`src/rtl/ws2812b_frame_sequencer_if.sv`:
```
// Pixel stream handshake between the frame sequencer and the ws2812b strip core.
// The sequencer drives data/valid/latch; the core answers with ready.
interface ws2812b_frame_sequencer_if;
  logic [23:0] strip_data;
  logic        strip_valid;
  logic        strip_latch;
  logic        strip_ready;

  modport master (
    output strip_data,
    output strip_valid,
    output strip_latch,
    input  strip_ready
  );

  modport slave (
    input  strip_data,
    input  strip_valid,
    input  strip_latch,
    output strip_ready
  );
endinterface

```
`src/rtl/ws2812b_frame_sequencer.sv`:
```
// Frame sequencer: buffers pixels, scales brightness and streams a frame
// to the ws2812b core, with optional timed auto-refresh.
module ws2812b_frame_sequencer #(
  parameter int NUM_PIXELS  = 16,
  parameter int IDX_W       = 4,
  parameter int REFRESH_GAP = 1024
) (
  input  logic                  clk,
  input  logic                  reset,
  input  logic                  wr_en,
  input  logic [IDX_W-1:0]      wr_addr,
  input  logic [23:0]           wr_data,
  input  logic                  start,
  input  logic [IDX_W:0]        frame_len,
  input  logic [7:0]            brightness,
  input  logic                  auto_refresh,
  ws2812b_frame_sequencer_if.master strip,
  output logic                  busy,
  output logic                  done,
  output logic [IDX_W-1:0]      pix_index
);

  localparam int GW = (REFRESH_GAP > 1) ? $clog2(REFRESH_GAP) : 1;

  typedef enum logic [2:0] {
    S_IDLE,
    S_LOAD,
    S_SEND,
    S_WAIT_LOW,
    S_WAIT_HIGH,
    S_GAP
  } state_t;

  state_t           r_state, w_state_nxt;
  logic [23:0]      r_buf [NUM_PIXELS];
  logic [IDX_W:0]   r_len, w_len_nxt;
  logic [7:0]       r_bright, w_bright_nxt;
  logic [IDX_W-1:0] r_idx, w_idx_nxt;
  logic [23:0]      r_data, w_data_nxt;
  logic             r_valid, w_valid_nxt;
  logic             r_latch, w_latch_nxt;
  logic             r_busy, w_busy_nxt;
  logic             r_done, w_done_nxt;
  logic [GW-1:0]    r_gap, w_gap_nxt;

  logic [IDX_W:0]   w_len_clamp;
  logic [23:0]      w_pix;
  logic [23:0]      w_scaled;
  logic             w_last;
  logic             w_xfer;
  logic             w_restart;

  function automatic logic [7:0] scale(
    input logic [7:0] c,
    input logic [7:0] b
  );
    logic [15:0] p;
    p = {8'd0, c} * ({8'd0, b} + 16'd1);
    return p[15:8];
  endfunction

  assign w_len_clamp =
    (frame_len > (IDX_W+1)'(NUM_PIXELS)) ?
    (IDX_W+1)'(NUM_PIXELS) : frame_len;

  assign w_pix    = r_buf[r_idx];
  assign w_scaled = {scale(w_pix[23:16], r_bright),
                     scale(w_pix[15:8],  r_bright),
                     scale(w_pix[7:0],   r_bright)};
  assign w_last   = ({1'b0, r_idx} == (r_len - (IDX_W+1)'(1)));
  assign w_xfer   = r_valid & strip.strip_ready;

  // start is only honoured when idle or waiting out the refresh gap
  assign w_restart = start &
    ((r_state == S_IDLE) | (r_state == S_GAP));

  always_ff @(posedge clk) begin
    if (wr_en)
      r_buf[wr_addr] <= wr_data;
  end

  always_ff @(posedge clk or posedge reset) begin
    if (reset)
      r_state <= S_IDLE;
    else
      r_state <= w_state_nxt;
  end

  always_comb begin
    w_state_nxt  = r_state;
    w_len_nxt    = r_len;
    w_bright_nxt = r_bright;
    w_idx_nxt    = r_idx;
    w_data_nxt   = r_data;
    w_valid_nxt  = r_valid;
    w_latch_nxt  = r_latch;
    w_busy_nxt   = r_busy;
    w_done_nxt   = 1'b0;
    w_gap_nxt    = r_gap;
    if (w_restart) begin
      w_len_nxt    = w_len_clamp;
      w_bright_nxt = brightness;
      w_idx_nxt    = '0;
      if (w_len_clamp == '0) begin
        w_state_nxt = S_IDLE;
        w_busy_nxt  = 1'b0;
        w_done_nxt  = 1'b1;
      end else begin
        w_state_nxt = S_LOAD;
        w_busy_nxt  = 1'b1;
      end
    end else begin
      unique case (r_state)
        S_IDLE: ;
        S_LOAD: begin
          w_data_nxt  = w_scaled;
          w_latch_nxt = w_last;
          w_valid_nxt = 1'b1;
          w_state_nxt = S_SEND;
        end
        S_SEND: begin
          if (w_xfer) begin
            w_valid_nxt = 1'b0;
            w_latch_nxt = 1'b0;
            w_done_nxt  = w_last;
            w_state_nxt = S_WAIT_LOW;
          end
        end
        S_WAIT_LOW: begin
          if (!strip.strip_ready)
            w_state_nxt = S_WAIT_HIGH;
        end
        S_WAIT_HIGH: begin
          if (strip.strip_ready) begin
            if (!w_last) begin
              w_idx_nxt   = r_idx + 1'b1;
              w_state_nxt = S_LOAD;
            end else if (auto_refresh) begin
              w_gap_nxt   = '0;
              w_state_nxt = S_GAP;
            end else begin
              w_busy_nxt  = 1'b0;
              w_state_nxt = S_IDLE;
            end
          end
        end
        S_GAP: begin
          if (!auto_refresh) begin
            w_busy_nxt  = 1'b0;
            w_state_nxt = S_IDLE;
          end else if (r_gap == GW'(REFRESH_GAP - 1)) begin
            w_idx_nxt   = '0;
            w_state_nxt = S_LOAD;
          end else begin
            w_gap_nxt = r_gap + 1'b1;
          end
        end
        default: w_state_nxt = S_IDLE;
      endcase
    end
  end

  always_ff @(posedge clk or posedge reset) begin
    if (reset) begin
      r_len    <= '0;
      r_bright <= '0;
      r_idx    <= '0;
      r_data   <= '0;
      r_valid  <= 1'b0;
      r_latch  <= 1'b0;
      r_busy   <= 1'b0;
      r_done   <= 1'b0;
      r_gap    <= '0;
    end else begin
      r_len    <= w_len_nxt;
      r_bright <= w_bright_nxt;
      r_idx    <= w_idx_nxt;
      r_data   <= w_data_nxt;
      r_valid  <= w_valid_nxt;
      r_latch  <= w_latch_nxt;
      r_busy   <= w_busy_nxt;
      r_done   <= w_done_nxt;
      r_gap    <= w_gap_nxt;
    end
  end

  assign strip.strip_data  = r_data;
  assign strip.strip_valid = r_valid;
  assign strip.strip_latch = r_latch;
  assign busy              = r_busy;
  assign done              = r_done;
  assign pix_index         = r_idx;

endmodule
```
`src/flat_wrapper.sv`:
```
// flat-port wrapper written by rule: the top's interface ports become plain ports
module ws2812b_frame_sequencer_flat 
#(
  parameter int NUM_PIXELS  = 16,
  parameter int IDX_W       = 4,
  parameter int REFRESH_GAP = 1024
)
  (clk, reset, wr_en, wr_addr, wr_data, start, frame_len, brightness, auto_refresh, busy, done, pix_index, strip_strip_data, strip_strip_valid, strip_strip_latch, strip_strip_ready);
  ws2812b_frame_sequencer_if strip_i ();
  input  logic clk;
  input  logic reset;
  input  logic wr_en;
  input  logic [IDX_W-1:0] wr_addr;
  input  logic [23:0] wr_data;
  input  logic start;
  input  logic [IDX_W:0] frame_len;
  input  logic [7:0] brightness;
  input  logic auto_refresh;
  output logic busy;
  output logic done;
  output logic [IDX_W-1:0] pix_index;
  output wire logic [$bits(strip_i.strip_data)-1:0] strip_strip_data;
  output wire logic [$bits(strip_i.strip_valid)-1:0] strip_strip_valid;
  output wire logic [$bits(strip_i.strip_latch)-1:0] strip_strip_latch;
  input wire logic [$bits(strip_i.strip_ready)-1:0] strip_strip_ready;
  assign strip_strip_data = strip_i.strip_data;
  assign strip_strip_valid = strip_i.strip_valid;
  assign strip_strip_latch = strip_i.strip_latch;
  assign strip_i.strip_ready = strip_strip_ready;
  ws2812b_frame_sequencer #(.NUM_PIXELS(NUM_PIXELS), .IDX_W(IDX_W), .REFRESH_GAP(REFRESH_GAP)) u_core (.clk(clk), .reset(reset), .wr_en(wr_en), .wr_addr(wr_addr), .wr_data(wr_data), .start(start), .frame_len(frame_len), .brightness(brightness), .auto_refresh(auto_refresh), .strip(strip_i), .busy(busy), .done(done), .pix_index(pix_index));
endmodule
```
`config.mk`:
```
export PLATFORM = ihp-sg13g2
export DESIGN_NAME = ws2812b_frame_sequencer_flat
export DESIGN_NICKNAME = d
export VERILOG_FILES = /design/src/rtl/ws2812b_frame_sequencer_if.sv /design/src/rtl/ws2812b_frame_sequencer.sv /design/src/flat_wrapper.sv
export SDC_FILE = /design/constraint.sdc
export NUM_CORES = 1
export LEC_CHECK = 0
export BUFFER_PORTS_ARGS = -buffer_cell sg13g2_buf_2
export CORE_MARGIN = 20
export CORE_UTILIZATION = 36
export DETAILED_ROUTE_END_ITERATION = 16
export GPL_TIMING_DRIVEN = 0
export SLEW_MARGIN = 20
export SYNTH_ARGS = -nofsm -noshare
export SYNTH_HDL_FRONTEND = slang
export SYNTH_SLANG_ARGS = --single-unit
export TNS_END_PERCENT = 5
```
`constraint.sdc`:
```
create_clock -name clk -period 5.21 [get_ports clk]
set_clock_uncertainty 0.2 [all_clocks]
set_input_delay 1.042 -clock clk [delete_from_list [all_inputs] [get_ports clk]]
set_output_delay 1.042 -clock clk [all_outputs]
set_load 0.05 [all_outputs]
```
# Word level (Yosys, flattened, before mapping)
# Memories as Yosys holds them, arrays and structs flattened.
# Index checks and enable logic that the tools add are counted.
# W data, S select, Z words.
[totals] mem_count=1 ram_bits=384 reg_bits=58 wordCells=94
[mem_list] memory="u_core.r_buf" depth=16 word_bits=24 rd=1 rd_ports_with_merged_regs=0 wr=1 line_no="ws2812b_frame_sequencer.sv:35" source="logic [23:0] r_buf [NUM_PIXELS];"
[classes] n_bitwise=4 eq_ne=22 n_reduce_logical=11 mul=3 n_mux=38 magnitude_cmp=1 add_sub_neg=4
[ops] operator="$mux W10" n=5
[ops] operator="$mul A8 B16 Y16" n=3
[ops] operator="$mux W3" n=8
[ops] operator="$mux W4" n=5
[ops] operator="$pmux W10 S2" n=1
[ops] operator="$pmux W3 S6" n=1
[ops] operator="$mux W1" n=13
[ops] operator="$ne A3 B2 Y1 const B" n=4
[ops] operator="$add A10 B1 Y10 const B" n=1
[ops] operator="$eq A10 B10 Y1 const B" n=1
[ops] operator="$reduce_and A5 Y1" n=2
[ops] operator="$add A8 B1 Y9 const B" n=1
[ops] operator="$ne A2 B2 Y1 const B" n=4
[ops] operator="$pmux W4 S2" n=1
[ops] operator="$reduce_and A7 Y1" n=1
[ops] operator="$eq A3 B2 Y1 const B" n=2
[ops] operator="$eq A3 B3 Y1 const B" n=2
[ops] operator="$ne A2 B1 Y1 const B" n=3
[ops] operator="$ne A3 B1 Y1 const B" n=2
[ops] operator="$pmux W1 S2" n=3
[ops] operator="$reduce_and A3 Y1" n=2
[ops] operator="$eq A4 B5 Y1" n=1
[ops] operator="$gt A5 B5 Y1 const B" n=1
[ops] operator="$logic_not A5 Y1" n=1
[ops] operator="13 further kinds" n=15

# Logic depth before layout (Yosys ltp)
# Gate-level depths: netlist of run 1.
[logic_depth] depth_word=6 ltp_mapped=28 ltp_nobuf=19

# Least setup slack after synthesis of run 1
# OpenSTA, ideal clock, no wires.
[synth_path] kind="register to register" startpoint="register u_core.r_idx[2] (netlist: u_core.pix_index[2])" endpoint="register u_core.r_data[13] (netlist: u_core.strip.strip_data[13])" setup_ns=0.128 path_stages_with_launch=28 slack_ns=1.618 required_ns=4.882 t_arrival_ns=3.264 n_path_buf=8 path_cell_list="dfrbpq_1 > buf_8 > buf_16 > buf_8 > buf_4 > mux4_1 > mux4_1 > buf_2 > and2_1 > buf_1 > xnor2_1 > xnor2_1 > xor2_1 > buf_1 > mux2_1 > nor3_1 > xor2_1 > a21oi_1 > or2_1 > buf_2 > a21oi_1 > o21ai_1 > nand3_1 > nor4_1 > nor3_2 > nand2b_1 > xnor2_1 > o21ai_1"
[synth_via] elab_chain_len=2
[synth_lines] item="from (decl)" line_no="ws2812b_frame_sequencer.sv:38" source="logic [IDX_W-1:0] r_idx, w_idx_nxt;"
[synth_lines] item="from (signal assigned)" line_no="ws2812b_frame_sequencer.sv:177" source="r_idx <= w_idx_nxt;"
[synth_lines] item="$mem_v2 Z16 W24"
[synth_lines] item="$mul A8 B16 Y16" line_no="ws2812b_frame_sequencer.sv:58" source="p = {8'd0, c} * ({8'd0, b} + 16'd1);"
[synth_lines] item="to (signal assigned)" line_no="ws2812b_frame_sequencer.sv:178" source="r_data <= w_data_nxt;"
[synth_lines] item="to (decl)" line_no="ws2812b_frame_sequencer.sv:39" source="logic [23:0] r_data, w_data_nxt;"
# No other way between the ends.
# A chain may end at the register's enable or synchronous reset.

# Worst setup path in the final report of run 1
[layout_path] startpoint="register u_core.r_idx[0] (netlist: u_core.pix_index[0])" endpoint="register u_core.r_data[15] (netlist: u_core.strip.strip_data[15])"
# Same word-level chain as after synthesis.

==> run_results.csv, run 1 <==
group,metric,value,unit
clocking,postCtsHoldBufs,0,
clocking,clockBufferDepth,3,
logic_synthesis,synthTopCellsByArea,"dfrbpq_1 41%, mux2_1 16%, mux4_1 7.5%",
placement,dp_hpwl,96800,um
timing,setup_ws,0.281,ns
clocking,cts_buffers,65,
critical_path,critPathMaxFanout,8,
grt,grt_usage,0.0880,
detailed_routing,drc,0,
critical_path,critical_path_arrival,4.90,ns
die,fp.dieArea,179000,sq um
critical_path,worstPathRequired,5.18,ns
clocking,clkTransAtPathRegs,0.03,ns
clocking,tritoncts,"done",
logic_synthesis,syn_avg_cell_area,17.9,sq um
logic_synthesis,ys_seq_area_frac,0.411,
logic_synthesis,synthCells,2938,
detailed_routing,routed_wl,124000,um
placement,portBuffers,48,
flow_run,maxCapViolCount,0,
placement,gp_congestion,0.480,
timing,setup_violations,0,
logic_synthesis,synth_warnings,1,
timing,worstMarginPinSlew,0.515,ns
logic_synthesis,yosysMostFrequentCell,"mux2_1",
die,core_area,144000,sq um
logic_synthesis,netlist-cell-type-count,39,
logic_synthesis,synth_top_area_share,0.411,
timing,fin_crit_sh,0.946,
final_layout,seqCellArea,21700,sq um
placement,dp_cells,3560,
die,initial_utilization,0.365,
critical_path,path_class,"reg -> reg",
critical_path,setup.worst_path.end_class,"flip-flop",
logic_synthesis,syn_area,52700,sq um
die,die_h,423,um
final_layout,fin_cells,3631,
critical_path,path_common_cell,"buf_2",
timing,hold_violations,0,
detailed_routing,postRouteAntennaNets,0,
detailed_routing,dr.pass1.iters,5,
critical_path,rrSetupSlack,0.28,ns
clocking,insertion_delay,0.30,ns
critical_path,startpoint_type,"flip-flop",
final_layout,syn2layout_area_growth,14.7,%
grt,grt_pass1_wl,179000,um
logic_synthesis,synthTopCellsByCount,"460 x mux2_1, 442 x dfrbpq_1, 296 x nand2_1, 224 x buf_1, 195 x o21ai_1",
clocking,cts_root_buf,"buf_16",
logic_synthesis,synth_seq_cells,442,
status,status,"complete, no violations",
die,die_w,423,um
logic_synthesis,ys.flop_type,"dfrbpq_1",
timing,drv_fanout,0,
critical_path,slowest_stage,"dfrbpq_1",
timing,relSlewSlack,0.795,
timing,finalMaxSlewViolations,0,
die,n_tap_cell,0,
timing,rsz0062_at_grt,"yes",
grt,antenna_found_initial,0,
grt,grt.overflow.total,0,
final_layout,layout-drive-gt1-share,0.0779,
clocking,h-tree-depth,3,
final_layout,fill_cells,8654,
placement,dpl_cell_area,57300,sq um
die,ios,79,
grt,first_global_vias,23195,
worst_hold_path,hold_path.class,"reg -> reg",
detailed_routing,via_per_inst,6.35,
clocking,numClockSinks,442,
final_layout,nets,3679,
placement,pre_cts_ws,-1.06,ns
detailed_routing,wl_per_cell,34.0,um
final_layout,multiInputGateArea,27300,sq um
final_layout,fin_area,60500,sq um
timing,timing.fmax,203,MHz
timing,final.min_clock_period,4.93,ns
detailed_routing,num_vias,23047,
final_layout,diodes,0,
critical_path,max_stage_delay,0.28,ns
detailed_routing,drtIter0Drc,1085,
logic_synthesis,synth.largest_area_cell,"dfrbpq_1",
grt,grt_max_degree,9,
die,rows,100,
## routing by layer
metal / track usage / part of all wire / wire [um]
Metal5: 0 / 0.0023 / 281
Metal4: 0.000444 / 0.035 / 4320
Metal2: 0.202 / 0.49 / 60400
Metal3: 0.154 / 0.47 / 58700
## worst max-delay path, delay by kind of cell, from the launching register on
kind,cells,cell delay (ns)
buffers and inverters,12,2.04
AOI/OAI and AO/OA,10,1.06
and+or+nand+nor,6,0.91
muxes,2,0.29
DFF,1,0.28
## path summary, 6_finish.rpt
| check | startpoint | endpoint | cells past startpoint |
|---|---|---|---|
| worst max-delay path | u_core.pix_index[0] | u_core.strip.strip_data[15] | 30 |
| worst min-delay path | u_core.strip.strip_data[19] | u_core.strip.strip_data[19] | 2 |
| worst max register to register | u_core.pix_index[0] | u_core.strip.strip_data[15] | 30 |
| worst min register to register | u_core.strip.strip_data[19] | u_core.strip.strip_data[19] | 2 |
| max in group asynchronous | reset | u_core.r_gap[2] | 5 |
| min in group asynchronous | reset | u_core.strip.strip_latch | 3 |
## repair_timing
| action | in CTS | in global routing |
|---|---|---|
| setup buffers | 2 | 3 |
| gates resized for setup | 20 | 20 |
| endpoints found under the setup margin | 22 | 14 |
| pin swaps | 1 | 5 |
## flip-flops by register name, indices dropped and copies added (netlist names)
name                      cells
u_core.r_gap                 10
u_core.r_len                  5
u_core.busy                   1
u_core.r_state                3
u_core.strip.strip_latch      1
u_core.r_buf                384
u_core.done                   1
u_core.strip.strip_valid      1
u_core.strip.strip_data      24
u_core.pix_index              4
u_core.r_bright               8
## layout make-up
class / instances / share of cell area
multi-input cells: 2087 / 0.452
inverters: 63 / 0.00579
plain buffers: 345 / 0.0563
clock buffers: 66 / 0.0495
flip-flops and latches: 442 / 0.358
repair buffers: 244 / 0.0323
tie cells: 384 / 0.0461
## cell usage in the layout, fill, tap and decap left out, drive strengths merged
| cell | count |
|---|---|
| buf | 655 |
| nor2 | 168 |
| nand2b | 41 |
| or2 | 27 |
| and2 | 92 |
| xor2 | 50 |
| a21o | 41 |
| nand3 | 47 |
| or3 | 15 |
| and4 | 16 |
| nor3 | 51 |
| a22oi | 56 |
| or4 | 6 |
| inv | 63 |
| nor4 | 10 |
| a21oi | 117 |
| a221oi | 36 |
| dfrbpq | 442 |
| o21ai | 195 |
| tiehi | 384 |
| xnor2 | 167 |
| nand2 | 300 |
| and3 | 19 |
| nand4 | 25 |
| nor2b | 34 |
| mux2 | 460 |
| nand3b | 10 |
| mux4 | 104 |
## metrics by stage
step	utilization	hold slack [ns]	TNS, ns
after floorplan	-	0.0620	0
after global placement	0.387	0.0704	0
after detailed placement	0.397	0.0748	-11.76
after CTS	0.418	0.0836	-0.0210
after global routing	0.419	0.0943	-0.112
final	0.419	0.0786	0
## logic make-up after synthesis
| kind of cell | after synthesis | synth area share |
|---|---|---|
| compound gates | 445 | 0.0854 |
| other cells | 1 | 0.000138 |
| mux | 564 | 0.234 |
| buf+inv | 408 | 0.0713 |
| flops | 442 | 0.411 |
| simple gates | 861 | 0.139 |
| xor+xnor | 217 | 0.0598 |
Power of run 1 is left out: the tool's default activity adds up to more than one toggle a clock period on the data nets, which glitch-free logic cannot reach.
==> inputs of run 2 (changes only) <==
- GPL_TIMING_DRIVEN: 0 -> not set
==> run_results.csv, run 2 (same netlist as run 1, synthesis figures left out) <==
group,metric,value,unit
timing,hold_violations,0,
grt,grt_pass1_wl,157000,um
critical_path,crit-reg2reg-launch,"u_core.pix_index[2]",
critical_path,critPathMaxFanout,8,
timing,timing.fmax,216,MHz
critical_path,max_stage_delay,0.34,ns
timing,setup_violations,0,
detailed_routing,via_per_inst,6.28,
timing,rsz0062_at_grt,"no",
die,initial_utilization,0.365,
detailed_routing,num_vias,21451,
placement,portBuffers,78,
worst_hold_path,worstHoldStart,"u_core.strip.strip_data[4]",
clocking,postCtsHoldBufs,0,
clocking,clockBufferDepth,3,
placement,dp_hpwl,80200,um
critical_path,critical_path_arrival,4.63,ns
timing,fin_crit_sh,0.889,
final_layout,layout-drive-gt1-share,0.0507,
clocking,clkTransAtPathRegs,0.02,ns
die,ios,79,
clocking,numClockSinks,442,
timing,tns,0,ns
critical_path,r2r-end,"u_core.strip.strip_data[6]",
detailed_routing,routed_wl,103000,um
detailed_routing,drtIter0Drc,934,
status,status,"complete, no violations",
grt,grt.overflow.total,0,
timing,setup_ws,0.580,ns
grt,first_global_vias,22276,
die,die_h,423,um
detailed_routing,dr.pass1.iters,5,
clocking,post-cts-setup-buffers,0,
final_layout,diodes,0,
clocking,insertion_delay,0.32,ns
timing,relSlewSlack,0.579,
timing,final.min_clock_period,4.63,ns
detailed_routing,drc,0,
grt,grt_max_degree,9,
flow_run,maxCapViolCount,0,
die,die_w,423,um
clocking,tritoncts,"done",
critical_path,startpoint_type,"flip-flop",
critical_path,slowest_stage,"a221oi_1",
die,fp.dieArea,179000,sq um
die,core_area,144000,sq um
placement,gp_congestion,0.478,
worst_hold_path,worstHoldEndpoint,"u_core.strip.strip_data[4]",
clocking,ctsResizeCount,0,
final_layout,final_cell_mix,"460 x mux2_1, 442 x dfrbpq_1, 384 x tiehi, 296 x nand2_1, 278 x buf_1",
clocking,h-tree-depth,3,
detailed_routing,postRouteAntennaNets,0,
critical_path,rrSetupSlack,0.58,ns
critical_path,reg2reg_depth,22,
worst_hold_path,hold_path.class,"reg -> reg",
critical_path,setup.worst_path.end_class,"flip-flop",
die,n_tap_cell,0,
grt,grt_usage,0.0740,
final_layout,largest_reg_flops,384,
clocking,cts_buffers,65,
timing,finalMaxSlewViolations,0,
final_layout,syn2layout_area_growth,9.91,%
placement,pre_cts_ws,0.619,ns
clocking,cts_root_buf,"buf_16",
timing,worstMarginPinSlew,1.06,ns
detailed_routing,wl_per_cell,30.2,um
final_layout,final_common_cell,"mux2_1",
worst_hold_path,holdPathStages,2,
grt,antenna_found_initial,0,
final_layout,top_register,"u_core.r_buf",
critical_path,path_cells,"buf_1, buf_1, mux2_1, mux4_1, mux2_1, buf_1, nor2b_1, a22oi_1, o21ai_1, nand2_1, xor2_1, xnor2_1, a21oi_1, a221oi_1, a221oi_1, nor3_2, o21ai_1, a221oi_1, o21ai_1, nand2_2, xnor2_1, mux2_1",
timing,drv_fanout,0,
final_layout,nets,3461,
die,rows,100,
critical_path,worstPathRequired,5.21,ns
critical_path,path_class,"reg -> reg",
run 2: cell type report:
cell class	count	area [sq um]
Multi-Input combinational cell	2087	27300
Fill cell	8741	86500
Inverter	63	350
Clock inverter	2	12.7
Sequential cell	442	21700
Tie cell	384	2790
Clock buffer	66	2970
Timing Repair Buffer	371	2870
run 2: metrics by stage:
step	cell area [sq um]	util	instances	hold WS, ns
3_3_place_gp	55000	0.381	3347	0.0727
4_1_cts	57900	0.401	3415	0.0832
2_1_floorplan	55500	-	3321	0.0620
3_5_place_dp	55000	0.381	3347	0.0758
6_report	57900	0.401	3415	0.0803
5_1_grt	57900	0.401	3415	0.0952
run 2: how the worst max path moves through the flow:
stage | start | end | slack, ns | cells past startpoint
2_1_floorplan | u_core.pix_index[2] | u_core.strip.strip_data[13] | 1.62 | 27
3_3_place_gp | u_core.pix_index[2] | u_core.strip.strip_data[15] | 0.83 | 24
3_5_place_dp | u_core.pix_index[2] | u_core.strip.strip_data[6] | 0.62 | 22
4_1_cts | u_core.pix_index[2] | u_core.strip.strip_data[6] | 0.65 | 22
5_1_grt | u_core.pix_index[2] | u_core.strip.strip_data[5] | 0.18 | 22
6_report | u_core.pix_index[2] | u_core.strip.strip_data[6] | 0.58 | 22
run 2: per-layer routing:
metal / wire length (um) / vias up / share of wire / GRT usage
Metal1: - / 11205 / - / -
Metal2: 52000 / 9883 / 0.50 / 0.171
Metal4: 2530 / 2 / 0.024 / 0.000327
Metal3: 48800 / 361 / 0.47 / 0.129
Metal5: 28 / - / 0.00027 / 0
run 2: critical path: cells and delay by family, from the launching register on:
kind / cells / cell delay [ns]
compound gates: 8 / 1.53
simple gates: 4 / 0.68
mux: 4 / 0.66
buf+inv: 3 / 0.65
xor+xnor: 3 / 0.54
flops: 1 / 0.26
Power of run 2 is left out for the same reason.
==> inputs of run 3 (changes only) <==
- ABC_CLOCK_PERIOD_IN_PS: not set -> 5210
- CORE_ASPECT_RATIO: not set -> 0.7
==> run_results.csv, run 3 (same netlist as run 1, synthesis figures left out) <==
group,metric,value,unit
status,status,"complete, no violations",
grt,antenna_found_initial,0,
detailed_routing,drc,0,
final_layout,nets,3453,
timing,hold_violations,0,
die,n_tap_cell,0,
final_layout,largest_reg_flops,384,
grt,grt_pass1_wl,165000,um
placement,dp_hpwl,85300,um
final_layout,diodes,0,
critical_path,setup.worst_path.end_class,"flip-flop",
grt,first_global_vias,22594,
critical_path,slowest_stage,"dfrbpq_1",
timing,final.min_clock_period,4.78,ns
clocking,h-tree-depth,3,
grt,use_metal4,0.000644,
grt,grt-busiest-layer,"Metal2",
grt,grt_max_degree,9,
detailed_routing,routed_wl,109000,um
final_layout,final_cell_mix,"460 x mux2_1, 442 x dfrbpq_1, 384 x tiehi, 296 x nand2_1, 268 x buf_1",
die,rows,83,
critical_path,rrSetupSlack,0.43,ns
clocking,insertion_delay,0.30,ns
timing,timing.fmax,209,MHz
worst_hold_path,holdPathStages,2,
critical_path,critical_path_arrival,4.75,ns
die,ios,79,
detailed_routing,num_vias,21509,
clocking,tritoncts,"done",
timing,relSlewSlack,0.599,
critical_path,path_common_cell,"a221oi_1",
clocking,cts_buffers,65,
critical_path,max_stage_delay,0.40,ns
die,die_h,360,um
critical_path,worstPathRequired,5.18,ns
critical_path,path_cells,"buf_2, buf_1, mux4_1, mux4_1, buf_1, and4_1, and4_1, a221oi_1, xnor2_1, xnor2_1, xor2_1, nand3b_1, a221oi_1, or4_1, nand2_1, a221oi_1, a21o_2, o21ai_1, or2_1, a21oi_2, xor2_1, o21ai_1",
timing,setup_violations,0,
worst_hold_path,hold_path.class,"reg -> reg",
timing,rsz0062_at_grt,"no",
critical_path,path_buf_inv,3,
critical_path,startpoint_type,"flip-flop",
detailed_routing,via_per_inst,6.32,
final_layout,syn2layout_area_growth,9.79,%
worst_hold_path,worstHoldEndpoint,"u_core.strip.strip_data[16]",
critical_path,path_class,"reg -> reg",
clocking,post-cts-setup-buffers,0,
critical_path,crit-reg2reg-launch,"u_core.pix_index[1]",
clocking,numClockSinks,442,
timing,finalMaxSlewViolations,0,
worst_hold_path,worstHoldStart,"u_core.strip.strip_data[16]",
timing,fin_crit_sh,0.917,
placement,portBuffers,78,
grt,metal2_usage,0.163,
clocking,clkTransAtPathRegs,0.03,ns
critical_path,critPathMaxFanout,8,
die,die_w,497,um
final_layout,top_register,"u_core.r_buf",
timing,tns,0,ns
die,initial_utilization,0.368,
placement,pre_cts_ws,0.493,ns
die,fp.dieArea,179000,sq um
timing,setup_ws,0.434,ns
clocking,postCtsHoldBufs,0,
placement,gp_congestion,0.486,
clocking,clockBufferDepth,3,
critical_path,crit_start,"u_core.pix_index[1]",
die,core_area,143000,sq um
critical_path,r2r-end,"u_core.strip.strip_data[22]",
flow_run,maxCapViolCount,0,
grt,grt.overflow.total,0,
detailed_routing,postRouteAntennaNets,0,
clocking,ctsResizeCount,0,
grt,use_metal3,0.147,
timing,hold_slack,0.0762,ns
timing,drv_fanout,0,
detailed_routing,drtIter0Drc,874,
grt,grt_usage,0.0775,
critical_path,reg2reg_depth,22,
final_layout,final_common_cell,"mux2_1",
final_layout,fin_util,0.404,
critical_path,crit_family,"compound AO/OA/AOI/OAI gates",
detailed_routing,dr.pass1.iters,5,
final_layout,layout-drive-gt1-share,0.0514,
detailed_routing,wl_per_cell,32.1,um
timing,worstMarginPinSlew,1.01,ns
clocking,cts_root_buf,"buf_16",
==> run 3: cell count changes in the layout (fill, tap and decap cells not counted) <==
cell | previous run | this run
inv_1 | 62 | 61
buf_2 | 92 | 93
inv_4 | 1 | 2
buf_4 | 1 | 2
buf_8 | 1 | 0
buf_1 | 278 | 268
==> run 3: area by class of cell <==
class / count / area [sq um]
flip-flops and latches: 442 / 21700
tie cells: 384 / 2790
inverters: 63 / 350
clock inverters: 2 / 18.1
repair buffers: 363 / 2820
fillers: 8610 / 85500
multi-input cells: 2087 / 27300
clock buffers: 65 / 2950
==> run 3: metal layers <==
metal	vias up	wire, um
Metal1	11190	-
Metal3	341	56400
Metal2	9972	51100
Metal5	-	39
Metal4	6	1860
==> run 3: tightest hold or removal path: cells and delay by family (launching register included) <==
kind | cells | cell delay (ns)
simple gates | 1 | 0.03
compound gates | 1 | 0.04
flops | 1 | 0.17
==> run 3: stage by stage <==
step	std cells	area (sq um)
finish	3406	57900
global route	3406	57900
CTS	3406	57900
detailed placement	3339	54900
global placement	3339	54900
floorplan	3321	55500
==> run 3: worst max path at each step <==
stage,end,slack (ns),cells after the start
6_report,u_core.strip.strip_data[22],0.43,22
5_1_grt,u_core.strip.strip_data[22],0.11,22
4_1_cts,u_core.strip.strip_data[22],0.42,22
3_5_place_dp,u_core.strip.strip_data[22],0.49,22
3_3_place_gp,u_core.strip.strip_data[22],0.60,22
2_1_floorplan,u_core.strip.strip_data[13],1.62,27
Power of run 3 is left out for the same reason.
